The PDK used here is IHP SG13G2 with a modified .lib file: the timing, capacitance and power values were changed, while the .lef, .gds and wire RC files are unchanged. All results below are for the modified .lib, and differ from what the original PDK gives.

`config.mk`:
```
export PLATFORM = ihp-sg13g2
export DESIGN_NAME = uart_rx_ctrl
export DESIGN_NICKNAME = d
export VERILOG_FILES = /design/src/rtl/uart_rx_ctrl.sv
export SDC_FILE = /design/constraint.sdc
export NUM_CORES = 1
export LEC_CHECK = 0
export BUFFER_PORTS_ARGS = -buffer_cell sg13g2_buf_4
export CELL_PAD_IN_SITES_DETAIL_PLACEMENT = 1
export CELL_PAD_IN_SITES_GLOBAL_PLACEMENT = 1
export CORE_AREA = 18 18 133 136
export CTS_CLUSTER_DIAMETER = 120
export DETAILED_ROUTE_END_ITERATION = 8
export DIE_AREA = 0 0 151 154
export LIB_FILES = /design/modified/sg13g2_stdcell_typ_1p20V_25C.lib
export PLACE_DENSITY_LB_ADDON = 0.15
export SLEW_MARGIN = 20
export SYNTH_ARGS = -nofsm -noshare
export SYNTH_HDL_FRONTEND = slang
export SYNTH_SLANG_ARGS = --single-unit
```
`constraint.sdc`:
```
create_clock -name clk -period 1.2 [get_ports clk]
set_clock_uncertainty 0.05 [all_clocks]
set_input_delay 0.06 -clock clk [delete_from_list [all_inputs] [get_ports clk]]
set_output_delay 0.06 -clock clk [all_outputs]
set_load 0.05 [all_outputs]
```
`src/rtl/uart_rx_ctrl.sv`:
```
// uart_rx_ctrl: captures uart_rx frames into a show-ahead FIFO on a valid/ready stream.
// Optional idle timeout built only when UART_RX_CTRL_TIMEOUT_EN is defined.
module uart_rx_ctrl #(
  parameter int DEPTH         = 8,
  parameter int TIMEOUT_TICKS = 40
) (
  input  logic                   clk,
  input  logic                   rst,
  input  logic                   baud_tick,
  input  logic                   rx_ready,
  input  logic [7:0]             rx_data,
  input  logic                   enable,
  input  logic                   flush,
  output logic [7:0]             m_data,
  output logic                   m_valid,
  input  logic                   m_ready,
  output logic [$clog2(DEPTH):0] fifo_count,
  output logic                   overrun,
  input  logic                   overrun_clr,
  output logic                   timeout
);

  localparam int PW = $clog2(DEPTH);
  localparam int CW = PW + 1;
  localparam logic [CW-1:0] FULL = CW'(DEPTH);

  logic [7:0]    r_mem [DEPTH];
  logic [PW-1:0] r_wr_ptr;
  logic [PW-1:0] r_rd_ptr;
  logic [CW-1:0] r_count;
  logic          r_rx_ready_q;
  logic          r_overrun;

  logic          w_capture;
  logic          w_pop;
  logic          w_push;
  logic          w_drop;
  logic [CW-1:0] w_count_nxt;

  assign w_capture = rx_ready & ~r_rx_ready_q & enable & ~flush;
  assign w_pop     = (r_count != '0) & m_ready & ~flush;
  assign w_push    = w_capture & ((r_count != FULL) | w_pop);
  assign w_drop    = w_capture & (r_count == FULL) & ~w_pop;

  assign m_data     = r_mem[r_rd_ptr];
  assign m_valid    = (r_count != '0);
  assign fifo_count = r_count;
  assign overrun    = r_overrun;

  // next occupancy; flush wins over any push or pop
  always_comb begin
    w_count_nxt = r_count;
    if (flush)
      w_count_nxt = '0;
    else if (w_push & ~w_pop)
      w_count_nxt = r_count + CW'(1);
    else if (w_pop & ~w_push)
      w_count_nxt = r_count - CW'(1);
  end

  // frame edge history, pointers, count and sticky overrun
  always_ff @(posedge clk or posedge rst) begin
    if (rst) begin
      r_rx_ready_q <= 1'b0;
      r_wr_ptr     <= '0;
      r_rd_ptr     <= '0;
      r_count      <= '0;
      r_overrun    <= 1'b0;
    end else begin
      r_rx_ready_q <= rx_ready;
      r_count      <= w_count_nxt;
      if (flush) begin
        r_wr_ptr <= '0;
        r_rd_ptr <= '0;
      end else begin
        if (w_push) r_wr_ptr <= r_wr_ptr + PW'(1);
        if (w_pop)  r_rd_ptr <= r_rd_ptr + PW'(1);
      end
      if (w_drop)
        r_overrun <= 1'b1;
      else if (overrun_clr)
        r_overrun <= 1'b0;
    end
  end

  // byte storage; cleared on reset so the head reads 8'h00
  always_ff @(posedge clk or posedge rst) begin
    if (rst) begin
      for (int i = 0; i < DEPTH; i++) r_mem[i] <= 8'h00;
    end else if (w_push) begin
      r_mem[r_wr_ptr] <= rx_data;
    end
  end

`ifdef UART_RX_CTRL_TIMEOUT_EN
  localparam int TW = $clog2(TIMEOUT_TICKS + 1);
  localparam logic [TW-1:0] TMAX = TW'(TIMEOUT_TICKS);

  typedef enum logic [1:0] {
    S_IDLE,
    S_COUNT,
    S_EXPIRED
  } state_t;

  state_t        r_state;
  state_t        w_state_nxt;
  logic [TW-1:0] r_idle_cnt;
  logic [TW-1:0] w_idle_nxt;
  logic          r_timeout;

  assign timeout = r_timeout;

  // timeout state register; timeout flag mirrors the EXPIRED state
  always_ff @(posedge clk or posedge rst) begin
    if (rst) begin
      r_state    <= S_IDLE;
      r_idle_cnt <= '0;
      r_timeout  <= 1'b0;
    end else begin
      r_state    <= w_state_nxt;
      r_idle_cnt <= w_idle_nxt;
      r_timeout  <= (w_state_nxt == S_EXPIRED);
    end
  end

  // idle tracking: flush > push > drained > tick counting
  always_comb begin
    w_state_nxt = r_state;
    w_idle_nxt  = r_idle_cnt;
    if (flush) begin
      w_state_nxt = S_IDLE;
      w_idle_nxt  = '0;
    end else if (w_push) begin
      w_state_nxt = S_COUNT;
      w_idle_nxt  = '0;
    end else if (w_count_nxt == '0) begin
      w_state_nxt = S_IDLE;
      w_idle_nxt  = '0;
    end else begin
      unique case (r_state)
        S_COUNT: begin
          if (baud_tick) begin
            if (r_idle_cnt >= TMAX - TW'(1)) begin
              w_idle_nxt  = TMAX;
              w_state_nxt = S_EXPIRED;
            end else begin
              w_idle_nxt = r_idle_cnt + TW'(1);
            end
          end
        end
        S_EXPIRED: w_idle_nxt = TMAX;
        default:   w_state_nxt = S_IDLE;
      endcase
    end
  end
`else
  logic w_unused;
  assign w_unused = baud_tick ^ (TIMEOUT_TICKS == 0);
  assign timeout  = 1'b0;
`endif

endmodule

```
`ihp-sg13g2_excerpts/config.mk`:
```
# Some lines of ihp-sg13g2/config.mk
# The design's config.mk overrides what is set with ?=.
export DONT_USE_CELLS += \
sg13g2_lgcp_1 \
sg13g2_sighold \
sg13g2_slgcp_1 \
sg13g2_dfrbp_2
export CORE_MARGIN ?= 17.5
export PLACE_DENSITY ?= 0.65
export MIN_ROUTING_LAYER    ?= Metal2
export MAX_ROUTING_LAYER    ?= Metal5
```
`ihp-sg13g2_excerpts/tech.lef`:
```
# Some lines of ihp-sg13g2/lef/sg13g2_tech.lef
LAYER Metal2
  TYPE ROUTING ;
  DIRECTION VERTICAL ;
  PITCH 0.48 ;
  WIDTH 0.20 ;
END Metal2
LAYER Metal3
  TYPE ROUTING ;
  DIRECTION HORIZONTAL ;
  PITCH 0.42 ;
  WIDTH 0.20 ;
END Metal3
LAYER Metal4
  TYPE ROUTING ;
  DIRECTION VERTICAL ;
  PITCH 0.48 ;
  WIDTH 0.20 ;
END Metal4
LAYER Metal5
  TYPE ROUTING ;
  DIRECTION HORIZONTAL ;
  PITCH 0.42 ;
  WIDTH 0.20 ;
END Metal5
# Some lines of ihp-sg13g2/lef/sg13g2_stdcell.lef
SITE CoreSite
  CLASS CORE ;
  SIZE 0.48 BY 3.78 ;
END CoreSite
```
`ihp-sg13g2_excerpts/setRC.tcl`:
```
# Some lines of ihp-sg13g2/setRC.tcl
# Resistance in kohm and capacitance in pF, per um of wire. Final timing uses extracted values instead.
set_layer_rc -layer Metal2 -resistance 2.53519E-03 -capacitance 1.69121E-04
set_layer_rc -layer Metal3 -resistance 1.54329E-03 -capacitance 1.82832E-04
set_layer_rc -layer Metal4 -resistance 6.31424E-04 -capacitance 1.66454E-04
set_layer_rc -layer Metal5 -resistance 6.84051E-04 -capacitance 8.57431E-05
set_wire_rc -signal -resistance 2.07259E-03 -capacitance 1.73072E-04
set_wire_rc -clock -resistance 2.48603E-03 -capacitance 1.44812E-04
```
`ihp-sg13g2_excerpts/modified/cells.lib`:
```
/* modified .lib: these are not the original PDK's values */
/* Excerpt of the modified library that the flow read. Cells: for some kinds of gate, the type with
   the most total area after synthesis of run 1. Some cells of the worst setup path after synthesis
   of run 1 are included. Some of that path's arcs have their delay table, with only the index
   points near the path's slews and loads. Of an arc's conditions, only those that set its delay on
   the path are kept. The other tables are samples, cut to their first index points. Everything else
   is left out. */
/* /design/modified/sg13g2_stdcell_typ_1p20V_25C.lib (modified) */
library (sg13g2_stdcell_typ_1p20V_25C) {
  delay_model : table_lookup;
  capacitive_load_unit (1,pf);
  leakage_power_unit : "1pW";
  time_unit : "1ns";
  voltage_unit : "1V";
  nom_voltage : 1.2;
  power_lut_template (POWER_7x7ds1) {
    variable_1 : input_transition_time;
    variable_2 : total_output_net_capacitance;
  }
  lu_table_template (TIMING_DELAY_7x7ds1) {
    variable_1 : input_net_transition;
    variable_2 : total_output_net_capacitance;
  }
  power_lut_template (passive_POWER_7x1ds1) {
    variable_1 : input_transition_time;
  }
  cell (sg13g2_a21oi_1) {
    area : 9.072;
    cell_leakage_power : 160.268;
    pin (Y) {
      direction : "output";
      function : "!((A1*A2)+B1)";
      timing () {
        related_pin : "A1";
        timing_sense : negative_unate;
        timing_type : combinational;
        cell_rise (TIMING_DELAY_7x7ds1) {
          index_1 ("0.0186, 0.0966, 0.174");
          index_2 ("0.001, 0.0234, 0.039");
          values ( \
            "0.0426883, 0.16262, 0.24455", \
            "0.0661095, 0.192157, 0.274473", \
            "0.0789303, 0.216991, 0.300355" \
          );
        }
      }
    }
    pin (A1) {
      direction : "input";
      capacitance : 0.00313448;
      rise_capacitance : 0.00310536;
      fall_capacitance : 0.0031636;
    }
    pin (A2) {
      direction : "input";
      capacitance : 0.00317147;
      rise_capacitance : 0.00321965;
      fall_capacitance : 0.00312329;
    }
    pin (B1) {
      direction : "input";
      capacitance : 0.00299342;
      rise_capacitance : 0.00306675;
      fall_capacitance : 0.0029201;
    }
  }
  cell (sg13g2_and3_2) {
    area : 12.7008;
    pin (X) {
      direction : "output";
      function : "(A*B*C)";
      timing () {
        related_pin : "B";
        timing_sense : positive_unate;
        timing_type : combinational;
        cell_fall (TIMING_DELAY_7x7ds1) {
          index_1 ("0.0186, 0.0966");
          index_2 ("0.001, 0.0468, 0.078");
          values ( \
            "0.0501101, 0.092464, 0.115313", \
            "0.0757408, 0.118602, 0.141572" \
          );
        }
      }
    }
    pin (A) {
      direction : "input";
      capacitance : 0.0030909;
      rise_capacitance : 0.00308638;
      fall_capacitance : 0.00309541;
    }
    pin (B) {
      direction : "input";
      capacitance : 0.00305399;
      rise_capacitance : 0.0031107;
      fall_capacitance : 0.00299728;
    }
    pin (C) {
      direction : "input";
      capacitance : 0.00305869;
      rise_capacitance : 0.00312901;
      fall_capacitance : 0.00298836;
    }
  }
  cell (sg13g2_and4_1) {
    area : 14.5152;
    cell_leakage_power : 250.65;
    pin (X) {
      direction : "output";
      function : "(A*B*C*D)";
    }
    pin (A) {
      direction : "input";
      capacitance : 0.00286742;
      rise_capacitance : 0.00285124;
      fall_capacitance : 0.0028836;
    }
    pin (B) {
      direction : "input";
      capacitance : 0.00301991;
      rise_capacitance : 0.00306161;
      fall_capacitance : 0.00297819;
    }
    pin (C) {
      direction : "input";
      capacitance : 0.00301434;
      rise_capacitance : 0.00306731;
      fall_capacitance : 0.00296137;
    }
    pin (D) {
      direction : "input";
      capacitance : 0.00302397;
      rise_capacitance : 0.00308837;
      fall_capacitance : 0.00295956;
    }
  }
  cell (sg13g2_buf_1) {
    area : 7.2576;
    cell_leakage_power : 211.809;
    pin (X) {
      direction : "output";
      function : "A";
      timing () {
        related_pin : "A";
        timing_sense : positive_unate;
        timing_type : combinational;
        cell_rise (TIMING_DELAY_7x7ds1) {
          index_1 ("0.0186, 0.0966, 0.174");
          index_2 ("0.001, 0.0234");
          values ( \
            "0.0328026, 0.0761079", \
            "0.054763, 0.0984905", \
            "0.0685001, 0.112714" \
          );
        }
      }
    }
    pin (A) {
      direction : "input";
      capacitance : 0.00264817;
      rise_capacitance : 0.00268249;
      fall_capacitance : 0.00261384;
    }
  }
  cell (sg13g2_dfrbpq_1) {
    area : 48.9888;
    cell_leakage_power : 1296.71;
    pin (Q) {
      direction : "output";
      function : "IQ";
      timing () {
        related_pin : "CLK";
        timing_sense : non_unate;
        timing_type : rising_edge;
        cell_rise (TIMING_DELAY_7x7ds1) {
          index_1 ("0.0186, 0.0966");
          index_2 ("0.0648, 0.108");
          values ( \
            "0.272761, 0.36959", \
            "0.303463, 0.400356" \
          );
        }
      }
    }
    pin (CLK) {
      direction : "input";
      capacitance : 0.00224344;
      rise_capacitance : 0.00240517;
      fall_capacitance : 0.00205475;
      internal_power () {
        rise_power (passive_POWER_7x1ds1) {
          index_1 ("0.0186, 0.0966");
          values ( \
            "0.0165702, 0.0159907" \
          );
        }
      }
    }
    pin (D) {
      direction : "input";
      capacitance : 0.00114989;
      rise_capacitance : 0.00114172;
      fall_capacitance : 0.00115807;
    }
    pin (RESET_B) {
      direction : "input";
      capacitance : 0.00412019;
      rise_capacitance : 0.00412824;
      fall_capacitance : 0.00411349;
    }
    ff (IQ,IQN) {
      clear : "RESET_B'";
      clocked_on : "CLK";
      next_state : "D";
    }
  }
  cell (sg13g2_inv_1) {
    area : 5.4432;
    cell_leakage_power : 170.109;
    pin (Y) {
      direction : "output";
      function : "!(A)";
      timing () {
        related_pin : "A";
        timing_sense : negative_unate;
        timing_type : combinational;
        cell_rise (TIMING_DELAY_7x7ds1) {
          index_1 ("0.0186, 0.0966");
          index_2 ("0.001, 0.0234");
          values ( \
            "0.0129558, 0.053485", \
            "0.025095, 0.0802488" \
          );
        }
      }
    }
    pin (A) {
      direction : "input";
      capacitance : 0.00240866;
      rise_capacitance : 0.00245213;
      fall_capacitance : 0.0023652;
    }
  }
  cell (sg13g2_mux2_1) {
    area : 18.144;
    cell_leakage_power : 317.777;
    pin (X) {
      direction : "output";
      function : "(!S*A0)+(S*A1)";
      timing () {
        related_pin : "S";
        timing_sense : negative_unate;
        timing_type : combinational;
        when : "(A0 * !A1)";
        cell_fall (TIMING_DELAY_7x7ds1) {
          index_1 ("0.174, 0.3294");
          index_2 ("0.001, 0.0234");
          values ( \
            "0.15268, 0.204731", \
            "0.176788, 0.228913" \
          );
        }
      }
      internal_power () {
        related_pin : "S";
        rise_power (POWER_7x7ds1) {
          index_1 ("0.0186, 0.0966");
          index_2 ("0.001, 0.0234");
          values ( \
            "0.00943984, 0.00983566", \
            "0.00934485, 0.0097206" \
          );
        }
      }
    }
    pin (A0) {
      direction : "input";
      capacitance : 0.00236347;
      rise_capacitance : 0.00239956;
      fall_capacitance : 0.00232737;
    }
    pin (A1) {
      direction : "input";
      capacitance : 0.00245192;
      rise_capacitance : 0.00248787;
      fall_capacitance : 0.00241597;
    }
    pin (S) {
      direction : "input";
      capacitance : 0.00429276;
      rise_capacitance : 0.0043321;
      fall_capacitance : 0.00425343;
    }
  }
  cell (sg13g2_nand3_1) {
    area : 9.072;
    cell_leakage_power : 140.368;
    pin (Y) {
      direction : "output";
      function : "!(A*B*C)";
      timing () {
        related_pin : "A";
        timing_sense : negative_unate;
        timing_type : combinational;
        cell_rise (TIMING_DELAY_7x7ds1) {
          index_1 ("0.0186, 0.0966, 0.174");
          index_2 ("0.001, 0.0234, 0.039");
          values ( \
            "0.0222882, 0.0777669, 0.115385", \
            "0.042886, 0.11516, 0.153987", \
            "0.053107, 0.144875, 0.188177" \
          );
        }
      }
      internal_power () {
        related_pin : "C";
        rise_power (POWER_7x7ds1) {
          index_1 ("0.0186, 0.0966");
          index_2 ("0.001, 0.0234");
          values ( \
            "0.00235165, 0.00236357", \
            "0.00213936, 0.00225689" \
          );
        }
      }
    }
    pin (A) {
      direction : "input";
      capacitance : 0.00293737;
      rise_capacitance : 0.00297405;
      fall_capacitance : 0.00290068;
    }
    pin (B) {
      direction : "input";
      capacitance : 0.00306968;
      rise_capacitance : 0.00317721;
      fall_capacitance : 0.00296215;
    }
    pin (C) {
      direction : "input";
      capacitance : 0.00303875;
      rise_capacitance : 0.00316226;
      fall_capacitance : 0.00291525;
    }
  }
  cell (sg13g2_nor3_1) {
    area : 9.072;
    cell_leakage_power : 165.446;
    pin (Y) {
      direction : "output";
      function : "!(A+B+C)";
      timing () {
        related_pin : "B";
        timing_sense : negative_unate;
        timing_type : combinational;
        cell_fall (TIMING_DELAY_7x7ds1) {
          index_1 ("0.0966, 0.174, 0.3294");
          index_2 ("0.001, 0.0234, 0.039");
          values ( \
            "0.0416477, 0.0925612, 0.119417", \
            "0.0535395, 0.119029, 0.150483", \
            "0.0693562, 0.158894, 0.199041" \
          );
        }
      }
    }
    pin (A) {
      direction : "input";
      capacitance : 0.0036734;
      rise_capacitance : 0.00362356;
      fall_capacitance : 0.00372322;
    }
    pin (B) {
      direction : "input";
      capacitance : 0.00368716;
      rise_capacitance : 0.00367543;
      fall_capacitance : 0.00369889;
    }
    pin (C) {
      direction : "input";
      capacitance : 0.00353649;
      rise_capacitance : 0.00363094;
      fall_capacitance : 0.00344203;
    }
  }
  cell (sg13g2_nor4_2) {
    area : 21.7728;
    pin (Y) {
      direction : "output";
      function : "!(A+B+C+D)";
      timing () {
        related_pin : "B";
        timing_sense : negative_unate;
        timing_type : combinational;
        cell_rise (TIMING_DELAY_7x7ds1) {
          index_1 ("0.0186, 0.0966");
          index_2 ("0.001, 0.0468");
          values ( \
            "0.0798015, 0.285907", \
            "0.098829, 0.305931" \
          );
        }
      }
    }
    pin (A) {
      direction : "input";
      capacitance : 0.00702583;
      rise_capacitance : 0.00694467;
      fall_capacitance : 0.00710699;
    }
    pin (B) {
      direction : "input";
      capacitance : 0.00697494;
      rise_capacitance : 0.00695377;
      fall_capacitance : 0.00699609;
    }
    pin (C) {
      direction : "input";
      capacitance : 0.00691991;
      rise_capacitance : 0.00695418;
      fall_capacitance : 0.00688564;
    }
    pin (D) {
      direction : "input";
      capacitance : 0.00675144;
      rise_capacitance : 0.00697679;
      fall_capacitance : 0.0065261;
    }
  }
  cell (sg13g2_o21ai_1) {
    area : 9.072;
    cell_leakage_power : 167.165;
    pin (Y) {
      direction : "output";
      function : "!((A1+A2)*B1)";
      timing () {
        related_pin : "A1";
        timing_sense : negative_unate;
        timing_type : combinational;
        cell_rise (TIMING_DELAY_7x7ds1) {
          index_1 ("0.0186, 0.0966");
          index_2 ("0.001, 0.0234");
          values ( \
            "0.0367628, 0.122995", \
            "0.0524416, 0.140818" \
          );
        }
      }
    }
    pin (A1) {
      direction : "input";
      capacitance : 0.00276467;
      rise_capacitance : 0.00284063;
      fall_capacitance : 0.00268871;
    }
    pin (A2) {
      direction : "input";
      capacitance : 0.00273929;
      rise_capacitance : 0.00289258;
      fall_capacitance : 0.002586;
    }
    pin (B1) {
      direction : "input";
      capacitance : 0.0026319;
      rise_capacitance : 0.00270569;
      fall_capacitance : 0.0025581;
    }
  }
  cell (sg13g2_or4_1) {
    area : 14.5152;
    cell_leakage_power : 243.254;
    pin (X) {
      direction : "output";
      function : "(A+B+C+D)";
      timing () {
        related_pin : "A";
        timing_sense : positive_unate;
        timing_type : combinational;
        cell_rise (TIMING_DELAY_7x7ds1) {
          index_1 ("0.0186, 0.0966");
          index_2 ("0.001, 0.0234, 0.039");
          values ( \
            "0.051338, 0.104265, 0.137846", \
            "0.0840788, 0.13689, 0.170482" \
          );
        }
      }
    }
    pin (A) {
      direction : "input";
      capacitance : 0.00222555;
      rise_capacitance : 0.00223688;
      fall_capacitance : 0.00221422;
    }
    pin (B) {
      direction : "input";
      capacitance : 0.00214755;
      rise_capacitance : 0.00217774;
      fall_capacitance : 0.00211737;
    }
    pin (C) {
      direction : "input";
      capacitance : 0.00211938;
      rise_capacitance : 0.00216322;
      fall_capacitance : 0.00207554;
    }
    pin (D) {
      direction : "input";
      capacitance : 0.00204877;
      rise_capacitance : 0.00213845;
      fall_capacitance : 0.00195909;
    }
  }
  cell (sg13g2_tielo) {
    area : 7.2576;
    cell_leakage_power : 124.373;
    pin (L_LO) {
      direction : "output";
      function : "0";
    }
  }
  cell (sg13g2_xnor2_1) {
    area : 14.5152;
    cell_leakage_power : 453.807;
    pin (Y) {
      direction : "output";
      function : "!(A^B)";
      timing () {
        related_pin : "A";
        timing_sense : non_unate;
        timing_type : combinational;
        cell_rise (TIMING_DELAY_7x7ds1) {
          index_1 ("0.0186, 0.0966, 0.174");
          index_2 ("0.001, 0.0234, 0.039");
          values ( \
            "0.0446048, 0.15286, 0.226605", \
            "0.067189, 0.179238, 0.253281", \
            "0.0812187, 0.202021, 0.276703" \
          );
        }
      }
    }
    pin (A) {
      direction : "input";
      capacitance : 0.00511583;
      rise_capacitance : 0.00514603;
      fall_capacitance : 0.00508563;
    }
    pin (B) {
      direction : "input";
      capacitance : 0.00463036;
      rise_capacitance : 0.00464975;
      fall_capacitance : 0.00461098;
    }
  }
}
```
Results with the modified .lib:
---- Word-level counts from Yosys, hierarchy flattened ----
Cells that the tools add are included.
operators by class
  equality and inequality tests ........... 2
  muxes and demuxes ....................... 15
  add/sub/neg operators ................... 4
  order comparisons ....................... 3
  reduce and logical (&&, ||, !) cells .... 6
  bitwise operators ....................... 17
operators with widths
  cell                                                                          count
  64-bit bitwise mux                                                            1
  8-bit binary-select mux with 3-bit select                                     1
  8-bit demux with 3-bit select                                                 1
  8-bit two-way mux                                                             3
  3-bit two-way mux                                                             4
  4-bit two-way mux                                                             3
  1-bit AND                                                                     10
  4-bit greater-or-equal comparator, second input constant                      2
  3-bit inverter with 4-bit output                                              2
  3-bit by 1-bit adder with 3-bit output, second input constant                 2
  2-bit nonzero test                                                            3
  4-bit by 1-bit adder with 4-bit output, second input constant                 1
  4-bit == test, second input constant                                          1
  4-bit by 1-bit less-than comparator with 1-bit output, second input constant  1
  4-bit != test, second input constant                                          1
  1-bit inverter                                                                4
  4-bit nonzero test                                                            1
  4-bit by 1-bit subtractor with 4-bit output, second input constant            1
  3-bit nonzero test                                                            1
  1-bit two-way mux                                                             2
  1-bit logical AND                                                             1
  1-bit bitwise OR                                                              1
word-level totals
  flip-flop bits (word level) ............. 76
  logic and storage cells ................. 60
  input bits .............................. 16

---- Longest topological paths before layout ----
Gate-level depths: netlist of run 1.
  depth after elaboration ................. 10
  gate-level depth with buffers ........... 6

---- Worst setup path after synthesis of run 1 ----
OpenSTA, ideal clock, no wires.
  path type ............................... register to register
  from .................................... reg r_count[0], in the netlist fifo_count[0]
  to ...................................... reg r_mem[16] (netlist bit)
  slack ................................... 0.176 ns
  required time ........................... 1.054 ns
  cell stages (with the launch flop) ...... 5
  arrival ................................. 0.877 ns
  period minus slack after synthesis ...... 1.024 ns
  cells stage by stage .................... dfrbpq_1 > nor3_1 > and3_2 > nor4_2 > mux2_1
between the ends
  word-level cells in the longest chain between the ends .. 5
  elaborated cells between the ends (all ways) .. 6
RTL lines
  what                             line  text
  from (decl)                      30    logic [CW-1:0] r_count;
  from (signal assigned)           71    r_count <= w_count_nxt;
  4-bit nonzero test               41    assign w_pop = (r_count != '0) & m_ready & ~flush;
  1-bit AND (2 in series)          41
  1-bit bitwise OR (*)             42    assign w_push = w_capture & ((r_count != FULL) | w_pop);
  1-bit AND (*)                    42
  to (signal, indexed assignment)  91    r_mem[r_wr_ptr] <= rx_data;
  to (decl)                        27    logic [7:0] r_mem [DEPTH];
Mark *: on every way between the ends. The rest lies on a longest branch, timed or not.
A chain may end at the register's enable or synchronous reset.

---- Final worst setup path of run 1 ----
  from .................................... reg r_rd_ptr[0]
  to ...................................... out m_data[1]
between the ends
  word-level cells in the longest chain between the ends .. 4
RTL lines
  what                                                    line  text
  from (decl)                                             29    logic [PW-1:0] r_rd_ptr;
  from (signal assigned)                                  77    if (w_pop) r_rd_ptr <= r_rd_ptr + PW'(1);
  3-bit inverter with 4-bit output (not written as such)  45    assign m_data = r_mem[r_rd_ptr];
  8-bit binary-select mux with 3-bit select               45
  8-bit two-way mux (not written as such) (2 in series)   45
  to (decl)                                               14    output logic [7:0] m_data,
No other way between the ends. The select of a mux whose other input is x is not followed.

---- The excerpt's cells in the synthesized netlist of run 1 ----
instances and area
  library cell      count  area of all instances (sq um)
  dfrbpq_1          76     3,723.1
  mux2_1            74     1,342.7
  nand3_1           8      72.6
  nor3_1            7      63.5
  buf_1             8      58.1
  o21ai_1           5      45.4
  and4_1            3      43.5
  nor4_2            2      43.5
  or4_1             3      43.5
  inv_1             6      32.7
  xnor2_1           2      29.0
  a21oi_1           3      27.2
  and3_2            1      12.7
  tielo             1      7.3
  other types (15)  58     1,025.1
  total             257    6,569.9

---- Cell delays on the worst setup path before layout of run 1 ----
OpenSTA, ideal clock, no wires.
start of the path
  path type ............................... register to register
  clock arrival at the launching flip-flop .. 0.0000 ns
arcs
  library cell  pins    edge in and out  input slew (ns)  load (pF)  arc delay (ns)
  dfrbpq_1      CLK->Q  rise->rise       0.0000           0.0744     0.2870
  nor3_1        B->Y    rise->fall       0.2492           0.0128     0.1018
  and3_2        B->X    fall->fall       0.0708           0.0225     0.0873
  nor4_2        B->Y    fall->rise       0.0338           0.0347     0.2351
  mux2_1        S->X    rise->fall       0.2592           0.0012     0.1663
end of the path
  arrival ................................. 0.8775 ns
  required time ........................... 1.0536 ns
  slack ................................... 0.1761 ns

Results with the modified .lib:
==> results of run 1 <==
==> Yosys cell counts, drive strengths merged, types with 4 or more instances <==
cell / n
nor2: 7
mux2: 74
buf: 17
o21ai: 5
nand2b: 4
nand3: 8
dfrbpq: 76
mux4: 16
inv: 6
nor3: 7
nand2: 7
nor4: 6
==> layout by cell type, fill, tap and decap left out, types with 3 or more instances in the layout <==
| cell type | n |
|---|---|
| buf_1 | 35 |
| dlygate4sd3_1 | 13 |
| buf_4 | 29 |
| and4_1 | 3 |
| a21oi_1 | 3 |
| nor4_1 | 4 |
| buf_8 | 16 |
| buf_2 | 6 |
| nor2_1 | 7 |
| o21ai_1 | 5 |
| or4_1 | 3 |
| nand3_1 | 8 |
| mux4_1 | 16 |
| nand2_1 | 6 |
| inv_1 | 10 |
| dfrbpq_1 | 76 |
| nand4_1 | 3 |
| mux2_1 | 74 |
| nand2b_1 | 4 |
| nor3_1 | 7 |
==> sequential cells by signal (all words and copies together) (netlist names) <==
signal	flops
r_mem	64
r_wr_ptr	3
fifo_count	4
r_rx_ready_q	1
r_rd_ptr	3
overrun	1
==> report_power, final <==
group | internal [mW] | total, mW | switching (mW)
Combinational | 0.625 | 1.18 | 0.560
Sequential | 5.47 | 5.54 | 0.0659
Clock | 0.857 | 1.47 | 0.615
Total | 6.95 | 8.20 | 1.24
==> worst max-delay path, cell delays in order (launching register included) <==
cell and delay (ps):
dfrbpq_1 180, buf_1 210, mux4_1 230, mux2_1 90
buf_4 70
==> layout make-up <==
class                   count  area (µm²)  share of cell area
clock buffers              17         392              0.0505
clock inverters             4        21.8             0.00281
inverters                   6        32.7             0.00421
multi-input cells         157        2650               0.342
flip-flops and latches     76        3720               0.480
tie cells                   1        7.26            0.000936
repair buffers             82         927               0.120
==> how the worst max path moves through the flow <==
| stage | endpoint | slack, ps | cells after the start | from |
|---|---|---|---|---|
| final | m_data[1] | 90 | 4 | r_rd_ptr[0] |
| after global routing | m_data[1] | 20 | 4 | r_rd_ptr[0] |
| after CTS | m_data[1] | 70 | 4 | r_rd_ptr[0] |
| after detailed placement | r_mem[37] | 150 | 5 | fifo_count[2] |
| after global placement | r_mem[39] | 140 | 5 | fifo_count[2] |
| after floorplan | r_mem[16] | 180 | 4 | fifo_count[0] |
==> cell families after synthesis <==
logic type / synth area share
and+or+nand+nor: 0.0842
DFF: 0.567
other: 0.00110
buffers and inverters: 0.0287
xor gates and xnor gates: 0.00884
muxes: 0.297
AOI/OAI and AO/OA: 0.0133
==> stage by stage <==
stage,total power [mW],std cells,worst slack (ps)
2_1_floorplan,6.41,257,176
3_3_place_gp,6.72,309,136
3_5_place_dp,6.74,309,147
4_1_cts,8.25,343,72.0
5_1_grt,8.42,343,18.3
6_report,8.20,343,92.1
==> routing by layer <==
metal | vias up | part of all wire | GRT usage
Metal1 | 1207 | - | -
Metal2 | 1073 | 0.56 | 0.175
Metal3 | 23 | 0.44 | 0.112
Metal4 | 0 | 0.0058 | 0
Metal5 | - | 0 | 0
==> what timing repair did <==
item,in CTS,in global routing
gates resized for setup,0,0
hold endpoints to repair,71,0
hold buffers,13,0
==> summary.txt, run 1 <==
Outcome
  – Outcome: finished, violations left
  – Failing checks: fanout limit

Critical path
  – Worst r2r dst: r_mem[39]
  – Crit-path max FO: 8
  – R2R depth: 5
  – WS Path Type: flip-flop to output pin
  – Reg2reg start: fifo_count[2]
  – Crit end category: output pin
  – Startpoint Class: flip-flop
  – Req. time, crit path: ~1100 ps
  – CP arrival: 1000 ps
  – R2R setup slack: roughly 140 ps

STA
  – Max-slew violations: 0
  – Setup Total Neg Slack: 0 ps
  – Final period util: 0.923
  – Period minus WS final: about 1100 ps
  – Fin. Hold Viols: 0
  – # setup viols final: 0
  – Max-fanout violation count: 1
  – Worst Max-Slew Pin Slew: roughly 230 ps
  – Hold WS: ~18 ps
  – Max Clk Rate: between 900 and 1000 MHz
  – Max_slew headroom: 0.907
  – RSZ-0062 raised after global routing: no

Yosys
  – Area leader, netlist: dfrbpq_1
  – Synth warn: 1
  – Ranking of synthesized cells by area: dfrbpq_1 (57%), mux2_1 (20%), mux4_1 (9.3%)
  – Mapped Cells: about 260
  – Yosys reg bits: 76
  – Top_reg_cell synth: dfrbpq_1
  – Synth cell types: 29
  – Avg Inst Size Synth: roughly 26 µm²
  – Area of the mapped netlist: 6570 µm²
  – Seq/Total Area, Yosys: 0.567
  – Post-synth top area share: 0.567
  – Syn nets: roughly 270

Power and ir drop
  – Peak supply drop: 9.75 mV
  – PD cells: approximately 1100 nW/µm²
  – Lkg Pwr: 750 nW

GRT
  – GRT Util Overall: 0.0704
  – Grt total ovfl: 0
  – Initial antenna violation count: 0
  – First-pass GRT wire length: ~18000 µm
  – Vias in the first global route: ~2600
  – Largest net degree at the start of global routing: 17

Min path
  – Hold path endpoint: r_wr_ptr[2]
  – Min-delay worst type: input port to flip-flop
  – Worst Min Path Start: enable
  – Worst Hold Depth: 4

Routing
  – WL Metal2: 6210 µm
  – Remaining antenna violation count: 0
  – Routed vias: roughly 2300
  – Drc violations: 0
  – Routed wl Metal3: between 4000 and 5000 µm
  – Wire length on Metal4: approximately 65 µm
  – Post-DR wirelength/cell: about 33 µm
  – DRT iter0 DRCs: ~130
  – Drt total wl: roughly 11000 µm
  – Initial DRT Pass Iterations: 5
  – Drt via density: between 6 and 7

Layout
  – Fill cells: between 700 and 800
  – Fin nets: 357
  – Ant diodes: 0
  – Share of cells above drive strength 1: 0.160
  – Final Util: 0.596
  – Post-Layout Inst Area: about 7800 µm²
  – Layout area overhead: 18.0%

Floorplanning
  – Placeable core area: 13000 µm²
  – Row cnt: 30
  – Die area: roughly 23000 µm²
  – Initial cell density of the core: 0.505
  – Top Ports: 31
  – Chip height: around 150 µm
  – Die Wd: 151 µm
  – Tap cell count: 0

Job
  – # Max-Cap Violations: 0

Placement
  – Port buffer count: 28
  – Placed instance area: between 7000 and 8000 µm²
  – DPL Wire Length: 8060 µm
  – Final GP Congestion: between 0.4 and 0.5

CTS
  – CTS max path bufs: 2
  – Post-CTS Setup Bufs: 0
  – Clk sinks: 76
  – TritonCTS Buffers: 17
  – Htree depth: 4
  – Clk root buf: buf_4
  – Later-pin clock latency in the skew report: around 220 ps
  – CTS tree: done
  – Clock transition at path regs: ~20 ps
Note: power is estimated with default switching activity, not from simulation.
==> run 2, diff against run 1 <==
Settings changed: RECOVER_POWER from default to 100.
Results with the modified .lib:
==> run 2 against run 1 <==
Against the previous run: the run still ends with fanout limit unresolved; first-iteration DRC count decreased by 15%; utilization decreased by 0.86 points; setup slack got worse by 10 ps; wire length decreased by 0.12%; critical endpoint is now m_data[5].
==> summary.txt, run 2 (same netlist as run 1, synthesis figures left out) <==
STA
  – Worst Max-Slew Pin Slew: 234 ps (-0.00715 ps)
  – Setup Total Neg Slack: 0 ps (unchanged)
  – Max-slew violations: 0 (unchanged)
  – Max Clk Rate: 894 MHz (-0.94%)
  – Final period util: 0.932 (+0.00872)
  – Max_slew headroom: 0.907 (about the same)
  – Hold WS: 17.7 ps (-0.0129 ps)
  – Crit path setup slack, layout: 81.7 ps (-10.5 ps)
  – Period minus WS final: 1120 ps (+10.5 ps)
  – Fin. Hold Viols: 0 (unchanged)
  – Max-fanout violation count: 1 (unchanged)
  – # setup viols final: 0 (unchanged)
  – RSZ-0062 raised after global routing: no

Routing
  – Remaining antenna violation count: 0 (unchanged)
  – DRT iter0 DRCs: 107 (-15%)
  – Initial DRT Pass Iterations: 4 (-1)
  – Post-DR wirelength/cell: 32.5 µm (-0.12%)
  – Drt via density: 6.71 (about the same)
  – Routed vias: 2301 (-0.087%)
  – Drt total wl: 11200 µm (-0.12%)
  – Drc violations: 0 (unchanged)

CTS
  – CTS tree: done
  – Clock transition at path regs: 20 ps (about the same)
  – TritonCTS Buffers: 17 (unchanged)
  – CTS resizes: 0 (unchanged)
  – Clk sinks: 76 (unchanged)
  – Htree depth: 4 (unchanged)
  – Post-CTS Setup Bufs: 0 (unchanged)
  – Clk root buf: buf_4
  – Later-pin clock latency in the skew report: 220 ps (about the same)
  – CTS max path bufs: 2 (unchanged)

Critical path
  – WS Path Type: flip-flop to output pin
  – CP arrival: 1010 ps (about the same)
  – Req. time, crit path: 1090 ps (about the same)
  – Reg2reg start: fifo_count[2]
  – Startpoint Class: flip-flop
  – Crit-path max FO: 8 (unchanged)
  – R2R depth: 5 (unchanged)
  – Worst r2r dst: r_mem[39]
  – Crit end category: output pin
  – Slowest stage delay, CP: 230 ps (about the same)
  – Crit-path cells: buf_1, mux4_1, mux2_1, buf_2
  – Slowest CP cell: mux4_1
  – R2R setup slack: 140 ps (about the same)

Layout
  – Commonest non-fill, non-tap cells in the layout: dfrbpq_1 (76), mux2_1 (74), buf_1 (49), mux4_1 (16), buf_8 (16)
  – Post-Layout Inst Area: 7640 µm² (-1.5%)
  – Layout area overhead: 16.3%
  – Fin nets: 357 (unchanged)
  – Leading cell type in the layout, fill and taps excluded: dfrbpq_1
  – Largest register by flop count: r_mem
  – Ant diodes: 0 (unchanged)
  – Share of cells above drive strength 1: 0.105 (-0.0554)
  – Largest register FFs: 64 (unchanged)

GRT
  – Global Route Metal2 Usage: 0.175 (unchanged)
  – Metal4 Use GR: 0 (unchanged)
  – Vias in the first global route: 2592 (unchanged)
  – Largest net degree at the start of global routing: 17 (unchanged)
  – GRT Util Overall: 0.0704 (unchanged)
  – First-pass GRT wire length: 17900 µm (unchanged)
  – Grt total ovfl: 0 (unchanged)
  – Global routing usage on Metal3: 0.112 (unchanged)
  – Initial antenna violation count: 0 (unchanged)
  – GR peak layer: Metal2

Floorplanning
  – Die area: 23300 µm² (unchanged)
  – Placeable core area: 13000 µm² (unchanged)
  – Top Ports: 31 (unchanged)
  – Chip height: 154 µm (unchanged)
  – Row cnt: 30 (unchanged)
  – Die Wd: 151 µm (unchanged)
  – Initial cell density of the core: 0.505 (unchanged)
  – Tap cell count: 0 (unchanged)

Placement
  – Post-Place Setup Slack: 147 ps (unchanged)
  – Placed instance area: 7130 µm² (unchanged)
  – Port buffer count: 28 (unchanged)
  – DPL Wire Length: 8060 µm (unchanged)
  – Final GP Congestion: 0.468 (unchanged)

Power and ir drop
  – Peak supply drop: 9.75 mV (about the same)
  – Lkg Pwr: 759 nW (+1.2%)
  – PD cells: 1060 nW/µm² (+0.53%)
  – Tot Pwr: 8.12 mW (-0.93%)

Min path
  – Hold path endpoint: r_wr_ptr[2]
  – Min-delay worst type: input port to flip-flop
  – Worst Min Path Start: enable
  – Worst Hold Depth: 4 (unchanged)

Job
  – # Max-Cap Violations: 0 (unchanged)

Outcome
  – Failing checks: fanout limit
  – Outcome: finished, violations left
run 2: per-stage QoR:
| stage | util | cells |
|---|---|---|
| 6_report | 0.587 | 343 |
| 3_3_place_gp | 0.548 | 309 |
| 3_5_place_dp | 0.548 | 309 |
| 4_1_cts | 0.596 | 343 |
| 2_1_floorplan | - | 257 |
| 5_1_grt | 0.587 | 343 |
run 2: what timing repair did:
action / in CTS / in global routing
setup endpoints to repair: 0 / 0
hold buffers: 13 / 0
endpoints found under the hold margin: 71 / 0
run 2: worst max path at each step:
stage	from	endpoint	slack (ps)	depth (start not counted)
2_1_floorplan	fifo_count[0]	r_mem[16]	180	4
3_3_place_gp	fifo_count[2]	r_mem[39]	140	5
3_5_place_dp	fifo_count[2]	r_mem[37]	150	5
4_1_cts	r_rd_ptr[0]	m_data[1]	70	4
5_1_grt	r_rd_ptr[0]	m_data[5]	20	4
6_report	r_rd_ptr[0]	m_data[5]	80	4
run 2: cell type report:
cell class | instances | area, µm²
inverters | 6 | 32.7
tie cells | 1 | 7.26
multi-input cells | 157 | 2630
clock buffers | 17 | 392
repair buffers | 82 | 836
flip-flops and latches | 76 | 3720
fillers | 727 | 5370
clock inverters | 4 | 21.8
run 2: per-layer routing:
metal   vias to the layer above  wire [µm]
Metal1                     1206          -
Metal2                     1063       6160
Metal3                       29       4830
Metal4                        3        138
Metal5                        -         26
run 2: report_power, final:
group	internal [mW]	total, mW	switching, mW
registers	5.47	5.54	0.0648
logic	0.563	1.11	0.551
clock network	0.857	1.47	0.611
run 2: worst max-delay path: cells and delay by family (launching register included):
kind                   cells  cell delay [ps]
buffers and inverters      2              300
DFF                        1              180
muxes                      2              320
==> run 3, diff against run 2 <==
Clock period 1.2 ns to 1.05 ns, I/O delays scaled along.
Results with the modified .lib:
==> run 3 against run 2 <==
Against the previous run: the flow still finishes with violations (fanout limit); sequential cell count unchanged; sequential share of layout area down 0.39 points; register-to-register slack worse by 50 ps; cell count up 1.2%; clock-buffer cell count unchanged; critical path depth unchanged; power up 15%; sequential power up 14%; utilization up 0.50 points; global-route usage up 0.22 points; largest power group unchanged.
==> summary.txt, run 3 (same netlist as run 1, synthesis figures left out) <==
Outcome
  – Outcome: finished, violations left
  – Failing checks: fanout limit

STA
  – RSZ-0062 raised after global routing: no
  – Crit path setup slack, layout: 56.2 ps (-25.5 ps)
  – Fin. Hold Viols: 0 (unchanged)
  – Max Clk Rate: between 1000 and 1500 MHz
  – Period minus WS final: a little under 1000 ps
  – Final period util: 0.946
  – Worst Max-Slew Pin Slew: 263 ps (+28.8 ps)
  – Max-slew violations: 0 (unchanged)
  – Setup Total Neg Slack: 0 ps (unchanged)
  – Max-fanout violation count: 1 (unchanged)
  – Max_slew headroom: 0.895 (-0.0115)
  – # setup viols final: 0 (unchanged)

Job
  – # Max-Cap Violations: 0 (unchanged)

Critical path
  – R2R depth: 6 (+1)
  – Crit-path cells: buf_1, mux4_1, mux2_1, buf_2
  – Crit-path max FO: 5 (-3)
  – Startpoint Class: flip-flop
  – Reg2reg start: fifo_count[2]
  – Crit end category: output pin
  – Buf+Inv Stages, Crit Path: 2 (unchanged)
  – R2R setup slack: 90 ps (-50 ps)
  – Req. time, crit path: 950 ps (-140 ps)
  – Crit path max-delay family: multiplexers
  – CP arrival: 890 ps (-120 ps)
  – WS Path Type: flip-flop to output pin
  – Slowest stage delay, CP: 220 ps (about the same)
  – Worst r2r dst: r_mem[38]
  – Slowest CP cell: dfrbpq_1

Power and ir drop
  – Peak supply drop: 26.9 mV (+180%)
  – PD cells: 1210 nW/µm² (+14%)
  – Lkg Pwr: 756 nW (-0.40%)

CTS
  – CTS tree: done
  – Clk sinks: 76 (unchanged)
  – Clk root buf: buf_4
  – CTS max path bufs: 2 (unchanged)
  – TritonCTS Buffers: 17 (unchanged)
  – Later-pin clock latency in the skew report: 220 ps (about the same)
  – Htree depth: 4 (unchanged)
  – Clock transition at path regs: 20 ps (about the same)

Floorplanning
  – Top Ports: 31 (unchanged)
  – Chip height: 154 µm (unchanged)
  – Die Wd: 151 µm (unchanged)
  – Tap cell count: 0 (unchanged)
  – Placeable core area: 13000 µm² (unchanged)
  – Die area: 23300 µm² (unchanged)
  – Initial cell density of the core: 0.505 (unchanged)
  – Row cnt: 30 (unchanged)

Layout
  – Share of cells above drive strength 1: 0.133 (+0.0276)
  – Leading cell type in the layout, fill and taps excluded: dfrbpq_1
  – Ant diodes: 0 (unchanged)
  – Layout area overhead: 17.3%
  – Fin nets: 361 (+1.1%)
  – Commonest non-fill, non-tap cells in the layout: dfrbpq_1 (75), mux2_1 (74), buf_1 (46), buf_4 (18), buf_8 (18)
  – Largest register by flop count: r_mem
  – Largest register FFs: 64 (unchanged)
  – Fill cells: 720 (-0.96%)

Routing
  – Post-DR wirelength/cell: 33.0 µm (+1.4%)
  – Remaining antenna violation count: 0 (unchanged)
  – Drt total wl: 11400 µm (+2.5%)
  – Drt via density: 6.72 (+0.22%)
  – DRT iter0 DRCs: 122 (+14%)
  – Initial DRT Pass Iterations: 3 (-1)
  – Routed vias: 2333 (+1.4%)
  – Drc violations: 0 (unchanged)

Min path
  – Min-delay worst type: input port to flip-flop
  – Worst Hold Depth: 4 (unchanged)
  – Worst Min Path Start: flush
  – Hold path endpoint: r_wr_ptr[2]

GRT
  – First-pass GRT wire length: 18600 µm (+3.7%)
  – Initial antenna violation count: 0 (unchanged)
  – Largest net degree at the start of global routing: 17 (unchanged)
  – GRT Util Overall: 0.0726 (+0.00219)
  – Vias in the first global route: 2670 (+3.0%)
  – Grt total ovfl: 0 (unchanged)

Placement
  – Final GP Congestion: 0.469 (about the same)
  – Post-Place Setup Slack: 2.25 ps (-145 ps)
  – DPL Wire Length: 7990 µm (-0.91%)
  – Port buffer count: 28 (unchanged)
==> run 3: worst max path at each step <==
| stage | from | endpoint | slack (ps) | cells past startpoint |
|---|---|---|---|---|
| final | r_rd_ptr[2] | m_data[3] | 60 | 4 |
| after global routing | r_rd_ptr[2] | m_data[1] | 0.8 | 4 |
| after CTS | r_wr_ptr[0] | r_mem[50] | 4 | 4 |
| after detailed placement | r_rx_ready_q | r_mem[16] | 2 | 4 |
| after global placement | r_rx_ready_q | r_mem[49] | 10 | 4 |
| after floorplan | fifo_count[0] | r_mem[16] | 30 | 4 |
==> run 3: report_power, final <==
group	internal (mW)	switching [mW]
sequential	6.26	0.0685
clock	0.980	0.710
combinational	0.660	0.635
==> run 3: stage by stage <==
stage | instances | hold WS, ps | instance area (µm²) | utilization | total power [mW]
detailed placement | 311 | 70.6 | 7200 | 0.553 | 7.70
floorplan | 257 | 28.6 | 6570 | - | 7.33
global placement | 311 | 70.1 | 7200 | 0.553 | 7.69
finish | 347 | 65.3 | 7710 | 0.592 | 9.31
global route | 347 | 66.1 | 7710 | 0.592 | 9.57
CTS | 343 | 47.1 | 7800 | 0.599 | 9.42
==> run 3: area by class of cell <==
| class | count | area (µm²) | area share |
|---|---|---|---|
| inverters | 6 | 32.7 | 0.00424 |
| multi-input cells | 157 | 2630 | 0.341 |
| clock inverters | 4 | 21.8 | 0.00282 |
| repair buffers | 86 | 904 | 0.117 |
| tie cells | 1 | 7.26 | 0.000942 |
| flip-flops and latches | 76 | 3720 | 0.483 |
| clock buffers | 17 | 392 | 0.0508 |
==> run 3: worst reg2reg max path, delay by kind of cell (launching register included) <==
kind / cells / stage delay, ps
multiplexers: 1 / 160
buffers and inverters: 2 / 240
AND/OR/NAND/NOR: 3 / 280
flip-flops: 1 / 140
==> run 3: metal layers <==
layer	global-route usage	up-vias	wire length (µm)
Metal1	-	1215	-
Metal2	0.188	1110	6600
Metal3	0.110	8	4810
Metal4	0	0	27
Metal5	0	-	0
==> run 3: repair_timing <==
item,in CTS,in global routing
resized for setup,1,2
setup buffers,0,4
setup endpoints to repair,14,26
pin swaps,2,4
hold buffers,11,0
hold endpoints to repair,69,0
